<file path="src/rtl/button_debouncer_if.sv">
// Button pin plus conditioned level/pulse outputs of the push-button debouncer.
// The master modport is the debouncer side; slave is the pin driver / consumer side.
interface button_debouncer_if;
    logic btn_in;
    logic btn_level;
    logic press_pulse;
    logic release_pulse;
    logic long_press;
    logic repeat_pulse;

    modport master (
        input  btn_in,
        output btn_level,
        output press_pulse,
        output release_pulse,
        output long_press,
        output repeat_pulse
    );

    modport slave (
        output btn_in,
        input  btn_level,
        input  press_pulse,
        input  release_pulse,
        input  long_press,
        input  repeat_pulse
    );
endinterface

</file>
<file path="src/rtl/button_debouncer.sv">
// Push-button conditioner: 2-FF synchronizer, debounce FSM, long-press and auto-repeat timing.
// All outputs are registered; pulses are single-cycle and mutually exclusive.
module button_debouncer #(
    parameter int unsigned DEBOUNCE_CYCLES   = 120000,
    parameter int unsigned LONG_PRESS_CYCLES = 6000000,
    parameter int unsigned REPEAT_CYCLES     = 1200000,
    parameter int unsigned CNT_W             = 23,
    parameter bit          ACTIVE_LOW        = 1'b1
) (
    input  logic                clk,
    input  logic                rst_btn,
    button_debouncer_if.master  btn_if
);

    localparam logic [CNT_W-1:0] DB_LAST   = CNT_W'(DEBOUNCE_CYCLES - 1);
    localparam logic [CNT_W-1:0] LONG_LAST = CNT_W'(LONG_PRESS_CYCLES - 1);
    localparam logic [CNT_W-1:0] REP_LAST  = CNT_W'(REPEAT_CYCLES - 1);
    localparam logic [CNT_W-1:0] CNT_ONE   = CNT_W'(1);
    localparam logic [1:0]       SYNC_RST  = {2{ACTIVE_LOW}};

    typedef enum logic [1:0] {
        IDLE       = 2'd0,
        DB_PRESS   = 2'd1,
        HELD       = 2'd2,
        DB_RELEASE = 2'd3
    } state_e;

    state_e           state_q, state_d;
    logic [1:0]       sync_q, sync_d;
    logic [CNT_W-1:0] db_cnt_q, db_cnt_d;
    logic [CNT_W-1:0] hold_cnt_q, hold_cnt_d;
    logic [CNT_W-1:0] rep_cnt_q, rep_cnt_d;
    logic             level_q, level_d;
    logic             long_q, long_d;
    logic             press_q, press_d;
    logic             release_q, release_d;
    logic             repeat_q, repeat_d;
    logic             pressed_c;

    // Synchronizer shift and polarity correction (pressed_c = 1 when pressed)
    always_comb begin
        sync_d    = {sync_q[0], btn_if.btn_in};
        pressed_c = sync_q[1] ^ ACTIVE_LOW;
    end

    // Debounce / hold FSM with long-press and repeat timing
    always_comb begin
        state_d    = state_q;
        db_cnt_d   = db_cnt_q;
        hold_cnt_d = hold_cnt_q;
        rep_cnt_d  = rep_cnt_q;
        level_d    = level_q;
        long_d     = long_q;
        press_d    = 1'b0;
        release_d  = 1'b0;
        repeat_d   = 1'b0;

        case (state_q)
            IDLE: begin
                if (pressed_c) begin
                    state_d  = DB_PRESS;
                    db_cnt_d = '0;
                end
            end

            DB_PRESS: begin
                if (!pressed_c) begin
                    state_d  = IDLE;
                    db_cnt_d = '0;
                end else if (db_cnt_q == DB_LAST) begin
                    state_d    = HELD;
                    level_d    = 1'b1;
                    press_d    = 1'b1;
                    hold_cnt_d = '0;
                end else begin
                    db_cnt_d = db_cnt_q + CNT_ONE;
                end
            end

            HELD: begin
                // Leaving for release debounce freezes hold/repeat timing
                if (!pressed_c) begin
                    state_d  = DB_RELEASE;
                    db_cnt_d = '0;
                end else if (!long_q) begin
                    if (hold_cnt_q == LONG_LAST) begin
                        long_d    = 1'b1;
                        repeat_d  = 1'b1;
                        rep_cnt_d = '0;
                    end else begin
                        hold_cnt_d = hold_cnt_q + CNT_ONE;
                    end
                end else if (rep_cnt_q == REP_LAST) begin
                    repeat_d  = 1'b1;
                    rep_cnt_d = '0;
                end else begin
                    rep_cnt_d = rep_cnt_q + CNT_ONE;
                end
            end

            DB_RELEASE: begin
                if (pressed_c) begin
                    state_d = HELD;
                end else if (db_cnt_q == DB_LAST) begin
                    state_d   = IDLE;
                    level_d   = 1'b0;
                    long_d    = 1'b0;
                    release_d = 1'b1;
                end else begin
                    db_cnt_d = db_cnt_q + CNT_ONE;
                end
            end

            default: begin
                state_d = IDLE;
            end
        endcase
    end

    always_ff @(posedge clk or negedge rst_btn) begin
        if (!rst_btn) begin
            state_q    <= IDLE;
            sync_q     <= SYNC_RST;
            db_cnt_q   <= '0;
            hold_cnt_q <= '0;
            rep_cnt_q  <= '0;
            level_q    <= 1'b0;
            long_q     <= 1'b0;
            press_q    <= 1'b0;
            release_q  <= 1'b0;
            repeat_q   <= 1'b0;
        end else begin
            state_q    <= state_d;
            sync_q     <= sync_d;
            db_cnt_q   <= db_cnt_d;
            hold_cnt_q <= hold_cnt_d;
            rep_cnt_q  <= rep_cnt_d;
            level_q    <= level_d;
            long_q     <= long_d;
            press_q    <= press_d;
            release_q  <= release_d;
            repeat_q   <= repeat_d;
        end
    end

    assign btn_if.btn_level     = level_q;
    assign btn_if.press_pulse   = press_q;
    assign btn_if.release_pulse = release_q;
    assign btn_if.long_press    = long_q;
    assign btn_if.repeat_pulse  = repeat_q;

endmodule

</file>
<file path="src/flat_wrapper.sv">
// flat-port wrapper written by rule: the top's interface ports become plain ports
module button_debouncer_flat 
#(
    parameter int unsigned DEBOUNCE_CYCLES   = 120000,
    parameter int unsigned LONG_PRESS_CYCLES = 6000000,
    parameter int unsigned REPEAT_CYCLES     = 1200000,
    parameter int unsigned CNT_W             = 23,
    parameter bit          ACTIVE_LOW        = 1'b1
)
  (clk, rst_btn, btn_if_btn_in, btn_if_btn_level, btn_if_press_pulse, btn_if_release_pulse, btn_if_long_press, btn_if_repeat_pulse);
  button_debouncer_if btn_if_i ();
  input  logic clk;
  input  logic rst_btn;
  input wire logic [$bits(btn_if_i.btn_in)-1:0] btn_if_btn_in;
  output wire logic [$bits(btn_if_i.btn_level)-1:0] btn_if_btn_level;
  output wire logic [$bits(btn_if_i.press_pulse)-1:0] btn_if_press_pulse;
  output wire logic [$bits(btn_if_i.release_pulse)-1:0] btn_if_release_pulse;
  output wire logic [$bits(btn_if_i.long_press)-1:0] btn_if_long_press;
  output wire logic [$bits(btn_if_i.repeat_pulse)-1:0] btn_if_repeat_pulse;
  assign btn_if_i.btn_in = btn_if_btn_in;
  assign btn_if_btn_level = btn_if_i.btn_level;
  assign btn_if_press_pulse = btn_if_i.press_pulse;
  assign btn_if_release_pulse = btn_if_i.release_pulse;
  assign btn_if_long_press = btn_if_i.long_press;
  assign btn_if_repeat_pulse = btn_if_i.repeat_pulse;
  button_debouncer #(.DEBOUNCE_CYCLES(DEBOUNCE_CYCLES), .LONG_PRESS_CYCLES(LONG_PRESS_CYCLES), .REPEAT_CYCLES(REPEAT_CYCLES), .CNT_W(CNT_W), .ACTIVE_LOW(ACTIVE_LOW)) u_core (.clk(clk), .rst_btn(rst_btn), .btn_if(btn_if_i));
endmodule
</file>
<file path="config.mk">
export PLATFORM = ihp-sg13g2
export DESIGN_NAME = button_debouncer_flat
export DESIGN_NICKNAME = d
export VERILOG_FILES = /design/src/rtl/button_debouncer_if.sv /design/src/rtl/button_debouncer.sv /design/src/flat_wrapper.sv
export SDC_FILE = /design/constraint.sdc
export NUM_CORES = 1
export LEC_CHECK = 0
export ABC_AREA = 1
export ABC_CLOCK_PERIOD_IN_PS = 3200
export BUFFER_PORTS_ARGS = -buffer_cell sg13g2_buf_2
export CAP_MARGIN = 20
export CORE_MARGIN = 24
export CORE_UTILIZATION = 40
export DETAILED_ROUTE_END_ITERATION = 12
export SYNTH_ARGS = -nofsm -noshare
export SYNTH_HDL_FRONTEND = slang
export SYNTH_SLANG_ARGS = --single-unit
export TNS_END_PERCENT = 20
</file>
<file path="constraint.sdc">
create_clock -name clk -period 3.2 [get_ports clk]
set_input_delay 0.64 -clock clk [delete_from_list [all_inputs] [get_ports clk]]
set_output_delay 0.64 -clock clk [all_outputs]
set_load 0.05 [all_outputs]
</file>
==> results of run 1 <==
power by group through the flow:
stage | registers [mW] | logic, mW | clock network, mW
after detailed placement | 1.43 | 0.180 | 0
final | 1.42 | 0.182 | 0.634
after global routing | 1.42 | 0.207 | 0.689
after CTS | 1.42 | 0.183 | 0.646
after floorplan | 1.42 | 0.152 | 0
after global placement | 1.43 | 0.179 | 0
placed cells by master, fill, tap and decap left out, types with 5 or more instances in the layout:
cell type	netlist	routed
nand3_1	27	27
nand2_2	6	6
nor3_2	5	5
nor4_1	13	13
a21oi_1	24	24
inv_1	85	87
dfrbpq_1	78	78
nor2_2	5	5
buf_1	4	18
nand4_1	16	16
buf_2	2	7
nand2_1	51	51
buf_8	1	16
a221oi_1	5	5
nor2_1	68	68
nor2b_1	13	13
and3_1	7	7
o21ai_1	23	23
nor3_1	46	46
path summary, 6_finish.rpt:
check                                                    end  slack, ns  depth (start not counted)                      startpoint
max                        u_core.hold_cnt_q[21]$_DFFE_PN0P_       1.07                         15  u_core.db_cnt_q[0]$_DFFE_PN0P_
min                               u_core.sync_q[1]$_DFF_PN1_       0.21                          0      u_core.sync_q[0]$_DFF_PN1_
max reg2reg                u_core.hold_cnt_q[21]$_DFFE_PN0P_       1.07                         15  u_core.db_cnt_q[0]$_DFFE_PN0P_
min reg2reg                       u_core.sync_q[1]$_DFF_PN1_       0.21                          0      u_core.sync_q[0]$_DFF_PN1_
max in group asynchronous   u_core.rep_cnt_q[18]$_DFFE_PN0P_       1.99                          4                         rst_btn
min in group asynchronous  u_core.hold_cnt_q[22]$_DFFE_PN0P_       0.49                          1                         rst_btn
flip-flops by register name, summed over array words and instances (netlist names), 2 cells and up:
| signal | flops |
|---|---|
| u_core.rep_cnt_q | 23 |
| u_core.hold_cnt_q | 23 |
| u_core.sync_q | 2 |
| u_core.db_cnt_q | 23 |
| u_core.state_q | 2 |
critical path: stages (launching register included):
cell and delay [ns]:
dfrbpq_1 0.23, nand2_2 0.09, nor3_2 0.17, nand2_2 0.11
nor2_2 0.10, nand2_1 0.11, nor2_2 0.15, nand2_2 0.11
o21ai_1 0.16, buf_1 0.20, nand3_1 0.17, nor3_1 0.16
inv_1 0.07, nor2_1 0.09, nor2_1 0.05, nor2_1 0.05
through the flow:
stage          hold slack, ns  instance area, um^2  power, mW  worst slack [ns]  utilization
5_1_grt                 0.218                 7840       2.32             0.818        0.439
3_3_place_gp            0.209                 7440       1.61              1.10        0.417
2_1_floorplan           0.184                 7320       1.57              1.60            -
4_1_cts                 0.213                 7840       2.25              1.07        0.439
3_5_place_dp            0.203                 7440       1.61              1.09        0.417
6_report                0.205                 7840       2.23              1.07        0.439
synth_stat cells (all sizes together):
cell / instances / share of area
nand4: 16 / 0.024
nand2: 57 / 0.060
and2: 4 / 0.0050
nor4: 13 / 0.019
dfrbpq: 78 / 0.52
xnor2: 4 / 0.0079
a21o: 3 / 0.0052
or2: 1 / 0.0012
nor2b: 13 / 0.016
nand2b: 3 / 0.0037
a22oi: 2 / 0.0030
nor2: 73 / 0.075
and3: 7 / 0.012
inv: 88 / 0.066
buf: 7 / 0.0097
nor3: 51 / 0.068
a221oi: 5 / 0.0099
nand3: 27 / 0.033
a21oi: 24 / 0.030
o21ai: 23 / 0.029
cells by family after synthesis:
logic type      after synthesis  share of synthesized area
buf+inv                      95                     0.0759
xor+xnor                      4                    0.00794
simple gates                265                      0.317
compound gates               57                     0.0764
flops                        78                      0.522
final cells by class:
class | count | area share
inverters | 88 | 0.0618
flip-flops and latches | 78 | 0.487
clock inverters | 2 | 0.00139
multi-input cells | 326 | 0.375
repair buffers | 25 | 0.0248
clock buffers | 17 | 0.0500
layer usage:
metal / wire length [um] / track usage
Metal5: 0 / 0
Metal3: 5460 / 0.0866
Metal2: 5820 / 0.114
Metal4: 238 / 0.000401
==> flow_summary.toml, run 1 <==
[run_status]
status = "finished, violations left"
violations = "fanout limit"

[timing]
max-slew-margin-rel = 0.706
finalHoldViolCount = 0
setup_viol = 0
fmax_ghz = 0.469
tightest_slew_ns = 0.736
finalClockSkew_ns = 0.00584
drv_slew = 0
setup-tns-final_ns = 0
period_minus_slack_ns = 2.13
rsz0062_at_grt = "false"
finalCritPeriodShare = 0.666
fanout_violations = 1

[place]
gp_congestion = 0.470
placed_cells = 517
io_buffer_count = 7
dp_hpwl_um = 8770

[power_and_ir_drop]
p_sw_uw = 415
ir_worst_vdd_uv = 5120
netSwitchingFraction = 0.186
power_density_nw_per_um2 = 285
clockPowerShare = 0.284
intPower_mw = 1.82
p_leak_nw = 654
pwr-share-comb = 0.081
pwr-share-seq = 0.635

[synthesis]
ys_seq_area_frac = 0.522
syn_inst = 499
avgSynthCellArea_um2 = 14.7
ys_warn_count = 1
synth_nets = 502
synth_seq_cells = 78
netlist_area_um2 = 7320
synth_cell_types = 26

[grt]
track_usage = 0.0495
grt_pass1_wl_um = 19800
first_global_vias = 3491
grt-ovfl-total = 0
antenna_found_initial = 0
grt_max_degree = 17

[min_path]
hold_path.class = "register to register"

[cells_and_area]
area_growth_pct = 7.19
multi_input_area_um2 = 2940
ff_latch_area_um2 = 3820
layout.nets = 539
fin_cells = 536
nFillCells = 1088
antenna_cells = 0
layout-drive-gt1-share = 0.0802

[routing]
post_drt_wl_per_cell_um = 21.5
first_pass_iters = 4
ant_nets = 0
wirelength_um = 11500
drtIter0Drc = 139
drc = 0
num_vias = 3374
vias_per_cell = 6.29

[die]
placementRows = 35
io_pins = 8
start_util = 0.410
nWellTaps = 0
die_area_um2 = 33600
die_h_um = 183
core-area_um2 = 17800
die_x_um = 183

[clock_network]
numClockSinks = 78
hold_buffers = 0
cts_setup_buffers = 0
ctsResizeCount = 0
htree_levels = 4
clock_path_buffers = 2
clockRootBuffer = "buf_4"
cts_tree = "built"
insertion_delay_ns = 0.33
clk_pin_slew_worst_paths_ns = 0.03
cts_made_buffers = 17

[setup_path]
crit_required_ns = 3.41
endpoint_kind = "register"
path_class = "register to register"
cp-start-kind = "register"
crit_arrival_ns = 2.34
critPathMaxFanout = 7

[flow_run]
maxCapViolations = 0
No activity file was read; power rests on OpenSTA's default activity.
==> inputs of run 2 (changes only) <==
- ABC_CLOCK_PERIOD_IN_PS: 3200 -> 2180
- clock period: 3.2 -> 2.18 ns (I/O delays scaled with it)
==> run 2 against run 1 <==
  * The flow still finishes with violations (fanout limit)
  * Sequential power grew 46%
  * Clock-buffer cell count is the same
  * Wire length shrank 0.37%
  * Sequential share of layout area shrank 0.54 points
  * Total power grew 47%
==> flow_summary.toml, run 2 (synthesized netlist as in run 1, its figures left out) <==
[run_status]
status = "finished, violations left"
violations = "fanout limit"

[clock_network]
insertion_delay_ns = 0.33
numClockSinks = 78
cts_made_buffers = 17
hold_buffers = 0
clk_pin_slew_worst_paths_ns = 0.03
cts_tree = "built"
clockRootBuffer = "buf_4"
htree_levels = 4
clock_path_buffers = 2

[timing]
tightest_slew_ns = 0.337
max-slew-margin-rel = 0.866
worst_slack_ns = 0.269
fmax_ghz = 0.523
setup_viol = 0
finalClockSkew_ns = 0.00960
fanout_violations = 1
finalHoldViolCount = 0
period_minus_slack_ns = 1.91
finalCritPeriodShare = 0.877
rsz0062_at_grt = "false"
setup-tns-final_ns = 0
drv_slew = 0

[cells_and_area]
layout-drive-gt1-share = 0.0804
top_regs = "u_core.db_cnt_q (23), u_core.hold_cnt_q (23), u_core.rep_cnt_q (23)"
postLayoutCellArea_um2 = 7930
ff_latch_area_um2 = 3820
layout.nets = 550
nFillCells = 1075
antenna_cells = 0
layout_common_cells = "87 x inv_1, 78 x dfrbpq_1, 68 x nor2_1"
final_common_cell = "inv_1"
multi_input_area_um2 = 2940
area_growth_pct = 8.38

[routing]
num_vias = 3434
wirelength_um = 11500
ant_nets = 0
post_drt_wl_per_cell_um = 21.0
first_pass_iters = 4
drc = 0
drtIter0Drc = 143
vias_per_cell = 6.28

[setup_path]
crit_required_ns = 2.39
rrSetupSlack_ns = 0.27
critPathMaxFanout = 3
path_class = "register to register"
cp-start-kind = "register"
crit_arrival_ns = 2.12
endpoint_kind = "register"

[grt]
antenna_found_initial = 0
grt-ovfl-total = 0
track_usage = 0.0474
first_global_vias = 3376
grt_pass1_wl_um = 19100
grt_max_degree = 17

[place]
dp_hpwl_um = 8890
place_ws_ns = 0.182
gp_congestion = 0.472
dpl_cell_area_um2 = 7450
io_buffer_count = 7

[die]
placementRows = 35
nWellTaps = 0
die_area_um2 = 33600
core-area_um2 = 17800
io_pins = 8
die_x_um = 183
die_h_um = 183
start_util = 0.410

[power_and_ir_drop]
ir_worst_vdd_uv = 4820
p_leak_nw = 653
power_density_nw_per_um2 = 415

[flow_run]
maxCapViolations = 0

[min_path]
hold_path.class = "input pin to register"
-- run 2: layout make-up --
type | instances | share of cell area
multi-input combinational | 326 | 0.371
inverter | 88 | 0.0611
timing repair buffer | 36 | 0.0355
sequential | 78 | 0.482
clock inverter | 2 | 0.00137
clock buffer | 17 | 0.0494
-- run 2: final timing paths --
check                                           startpoint                               end  depth (start not counted)
max                        u_core.rep_cnt_q[2]$_DFFE_PN0P_  u_core.rep_cnt_q[17]$_DFFE_PN0P_                         12
min                                          btn_if_btn_in        u_core.sync_q[0]$_DFF_PN1_                          2
max reg2reg                u_core.rep_cnt_q[2]$_DFFE_PN0P_  u_core.rep_cnt_q[17]$_DFFE_PN0P_                         12
min reg2reg                     u_core.sync_q[0]$_DFF_PN1_        u_core.sync_q[1]$_DFF_PN1_                          0
max in group asynchronous                          rst_btn  u_core.hold_cnt_q[3]$_DFFE_PN0P_                          3
min in group asynchronous                          rst_btn    u_core.db_cnt_q[6]$_DFFE_PN0P_                          1
-- run 2: worst max-delay path, cell delays in order (launching register included) --
cell and delay (ns):
dfrbpq_1 0.20, nand3_1 0.12, nor3_1 0.19, nand3_1 0.16, nor2_1 0.14, nand2_1 0.10
nor2_1 0.13, nand3_1 0.16, nor3_1 0.22, nand4_1 0.21, nand2_1 0.07, nand2_1 0.05
nor2_1 0.05
-- run 2: what timing repair did --
action                                  CTS  global route
resized for setup                         0             2
setup buffers                             0             9
endpoints found under the setup margin    0             5
-- run 2: stage by stage --
| stage | hold WS (ns) | util | std cells | total power, mW |
|---|---|---|---|---|
| 6_report | 0.207 | 0.444 | 547 | 3.29 |
| 2_1_floorplan | 0.184 | - | 499 | 2.31 |
| 3_5_place_dp | 0.199 | 0.418 | 519 | 2.38 |
| 3_3_place_gp | 0.200 | 0.418 | 519 | 2.36 |
| 5_1_grt | 0.168 | 0.444 | 547 | 3.41 |
| 4_1_cts | 0.198 | 0.440 | 538 | 3.30 |
-- run 2: where the power goes --
| group | internal [mW] | switching [mW] | total, mW |
|---|---|---|---|
| clock | 0.555 | 0.362 | 0.918 |
| combinational | 0.0920 | 0.199 | 0.291 |
| sequential | 2.03 | 0.0470 | 2.08 |
| total | 2.68 | 0.609 | 3.29 |
-- run 2: layer usage --
metal / track usage / up-vias / wire length (um)
Metal5: 0 / - / 0
Metal4: 0 / 0 / 258
Metal3: 0.0806 / 72 / 5240
Metal2: 0.112 / 1555 / 5990
Metal1: - / 1807 / -
==> inputs of run 3 (changes only) <==
- ABC_AREA: 1 -> 0
==> run 3 against run 2 <==
  * The run still ends with fanout limit unresolved
  * Total power rose by 7.8%
  * Combinational power fell by 81%
  * Die area rose by 11%
  * Synthesized cell count rose by 6.8%
  * Sequential power fell by 7%
  * Non-clock buffer count rose by 9
  * Fmax rose by 14%
  * Core utilization rose by 0.10 points
  * Sequential cell count did not move
  * Critical path type unchanged
  * Largest cell class is now multi-input gates
==> flow_summary.toml, run 3 <==
[cells_and_area]
postLayoutCellArea_um2 = 9000
top_regs = "u_core.db_cnt_q (23), u_core.hold_cnt_q (23), u_core.rep_cnt_q (23)"
layout-drive-gt1-share = 0.0672
layout_common_cells = "78 x dfrbpq_1, 55 x nor2_1, 39 x nand3_1"
layout.nets = 554
area_growth_pct = 7.57
final_common_cell = "dfrbpq_1"
antenna_cells = 0
fin_cells = 551

[setup_path]
critPathMaxFanout = 8
cp.depth = 6
startpoint = "u_core.hold_cnt_q[0]$_DFFE_PN0P_"
crit_required_ns = 2.34
max_stage_delay_ns = 0.41
path_buf_inv = 0
rr_worst_depth = 6
crit_top_cell = "nand4_1"
crit_path_end = "u_core.hold_cnt_q[12]$_DFFE_PN0P_"
crit_family = "simple AND/OR/NAND/NOR gates"
cp-start-kind = "register"
crit_chain = "nand4_1 -> nor2_2 -> nand4_1 -> nand2_1 -> a22oi_1 -> a21oi_1"
path_class = "register to register"
endpoint_kind = "register"
rrSetupSlack_ns = 0.50
slowest_stage = "nand4_1"
r2r_start = "u_core.hold_cnt_q[0]$_DFFE_PN0P_"
crit_arrival_ns = 1.84
rr_endpoint = "u_core.hold_cnt_q[12]$_DFFE_PN0P_"

[flow_run]
maxCapViolations = 0

[timing]
drv_slew = 0
finalHoldViolCount = 0
setup-tns-final_ns = 0
rsz0062_at_grt = "false"
finalClockSkew_ns = 0.0112
max-slew-margin-rel = 0.826
fmax_ghz = 0.596
holdWs_ns = 0.193
finalCritPeriodShare = 0.770
tightest_slew_ns = 0.437
fanout_violations = 1
setup_viol = 0
period_minus_slack_ns = 1.68

[routing]
drc = 0
ant_nets = 0
num_vias = 3864
drtIter0Drc = 191
vias_per_cell = 7.01
first_pass_iters = 5
wirelength_um = 13600
post_drt_wl_per_cell_um = 24.6

[place]
placed_cells = 532
dp_hpwl_um = 10100
io_buffer_count = 7
dpl_cell_area_um2 = 8240
gp_congestion = 0.448

[grt]
grt_max_degree = 17
grt-ovfl-total = 0
first_global_vias = 3815
track_usage = 0.0512
antenna_found_initial = 0
grt_pass1_wl_um = 22700

[clock_network]
clock_path_buffers = 2
numClockSinks = 78
cts_tree = "built"
clk_pin_slew_worst_paths_ns = 0.03
ctsResizeCount = 0
cts_setup_buffers = 0
clockRootBuffer = "buf_8"
insertion_delay_ns = 0.29
hold_buffers = 0
cts_made_buffers = 17
htree_levels = 4

[min_path]
hold_path.class = "register to register"
hp-start = "u_core.sync_q[0]$_DFF_PN1_"

[synthesis]
ys_top_cells_by_area = "dfrbpq_1 46%, nor2_1 4.8%, nand3_1 4.2%, nand4_1 3.4%, a21oi_1 3.4%"
ys_seq_area_frac = 0.457
avgSynthCellArea_um2 = 15.7
synth_ff_type = "dfrbpq_1"
netlist_area_um2 = 8370
ys_warn_count = 1
yosysTopAreaCell = "dfrbpq_1"
yosys.area.top_type_share = 0.457
synth_seq_cells = 78
synth_cell_types = 33
synthTopCellsByCount = "78 x dfrbpq_1, 55 x nor2_1, 39 x nand3_1, 31 x a21oi_1"
synth_nets = 536
syn_inst = 533
synth.most_common_cell = "dfrbpq_1"

[run_status]
violations = "fanout limit"
status = "finished, violations left"

[die]
die_h_um = 193
core-area_um2 = 20200
die_x_um = 193
nWellTaps = 0
start_util = 0.414
die_area_um2 = 37100
placementRows = 37
io_pins = 8

[power_and_ir_drop]
p_sw_uw = 490
intPower_mw = 3.05
p_leak_nw = 743
netSwitchingFraction = 0.138
clockPowerShare = 0.436
power_density_nw_per_um2 = 394
pwr-share-comb = 0.015
ir_worst_vdd_uv = 4760
pwr-share-seq = 0.548
[run 3: changes by cell type after synthesis, sizes merged, moves of 13 or more]
cell	before	now
nand2	57	30
buf	7	46
inv	88	19
nor3	51	24
or3	0	13
xor2	0	19
[run 3: final cells by class]
class                   instances  area, um^2
clock buffers                  17         749
clock inverters                 2        10.9
fillers                      1213       11200
inverters                      19         103
multi-input cells             390        3980
flip-flops and latches         78        3820
repair buffers                 45         339
[run 3: metal layers]
layer / track usage / wire (um) / share of wire / up-vias
Metal1: - / - / - / 1965
Metal2: 0.129 / 7140 / 0.53 / 1789
Metal3: 0.0806 / 5950 / 0.44 / 108
Metal4: 0.000603 / 466 / 0.034 / 2
Metal5: 0 / 26 / 0.0019 / -
[run 3: how the worst min path moves through the flow]
stage,end,cells after the start
floorplan,u_core.sync_q[1]$_DFF_PN1_,0
global placement,u_core.sync_q[1]$_DFF_PN1_,0
detailed placement,u_core.sync_q[1]$_DFF_PN1_,0
CTS,u_core.sync_q[1]$_DFF_PN1_,0
global route,u_core.sync_q[1]$_DFF_PN1_,0
finish,u_core.sync_q[1]$_DFF_PN1_,0
[run 3: kinds of logic after synthesis]
logic type / count (synthesis) / synth area share
AOI/OAI and AO/OA: 85 / 0.101
xor gates and xnor gates: 34 / 0.0590
buffers and inverters: 65 / 0.0681
DFF: 78 / 0.457
muxes: 3 / 0.00672
and+or+nand+nor: 268 / 0.308
[run 3: power by group through the flow]
stage          combinational, mW  sequential (mW)  clock [mW]
6_report                  0.0545             1.94        1.55
5_1_grt                   0.0613             1.94        1.63
4_1_cts                   0.0556             1.94        1.58
3_5_place_dp              0.0552             1.96           0
3_3_place_gp              0.0542             1.96           0
2_1_floorplan             0.0257             1.96           0
[run 3: per-stage QoR]
step / setup slack, ns / util / total power [mW]
floorplan: 0.882 / - / 1.99
global placement: 0.577 / 0.408 / 2.01
detailed placement: 0.516 / 0.408 / 2.02
CTS: 0.501 / 0.445 / 3.58
global route: 0.309 / 0.445 / 3.64
finish: 0.502 / 0.445 / 3.54
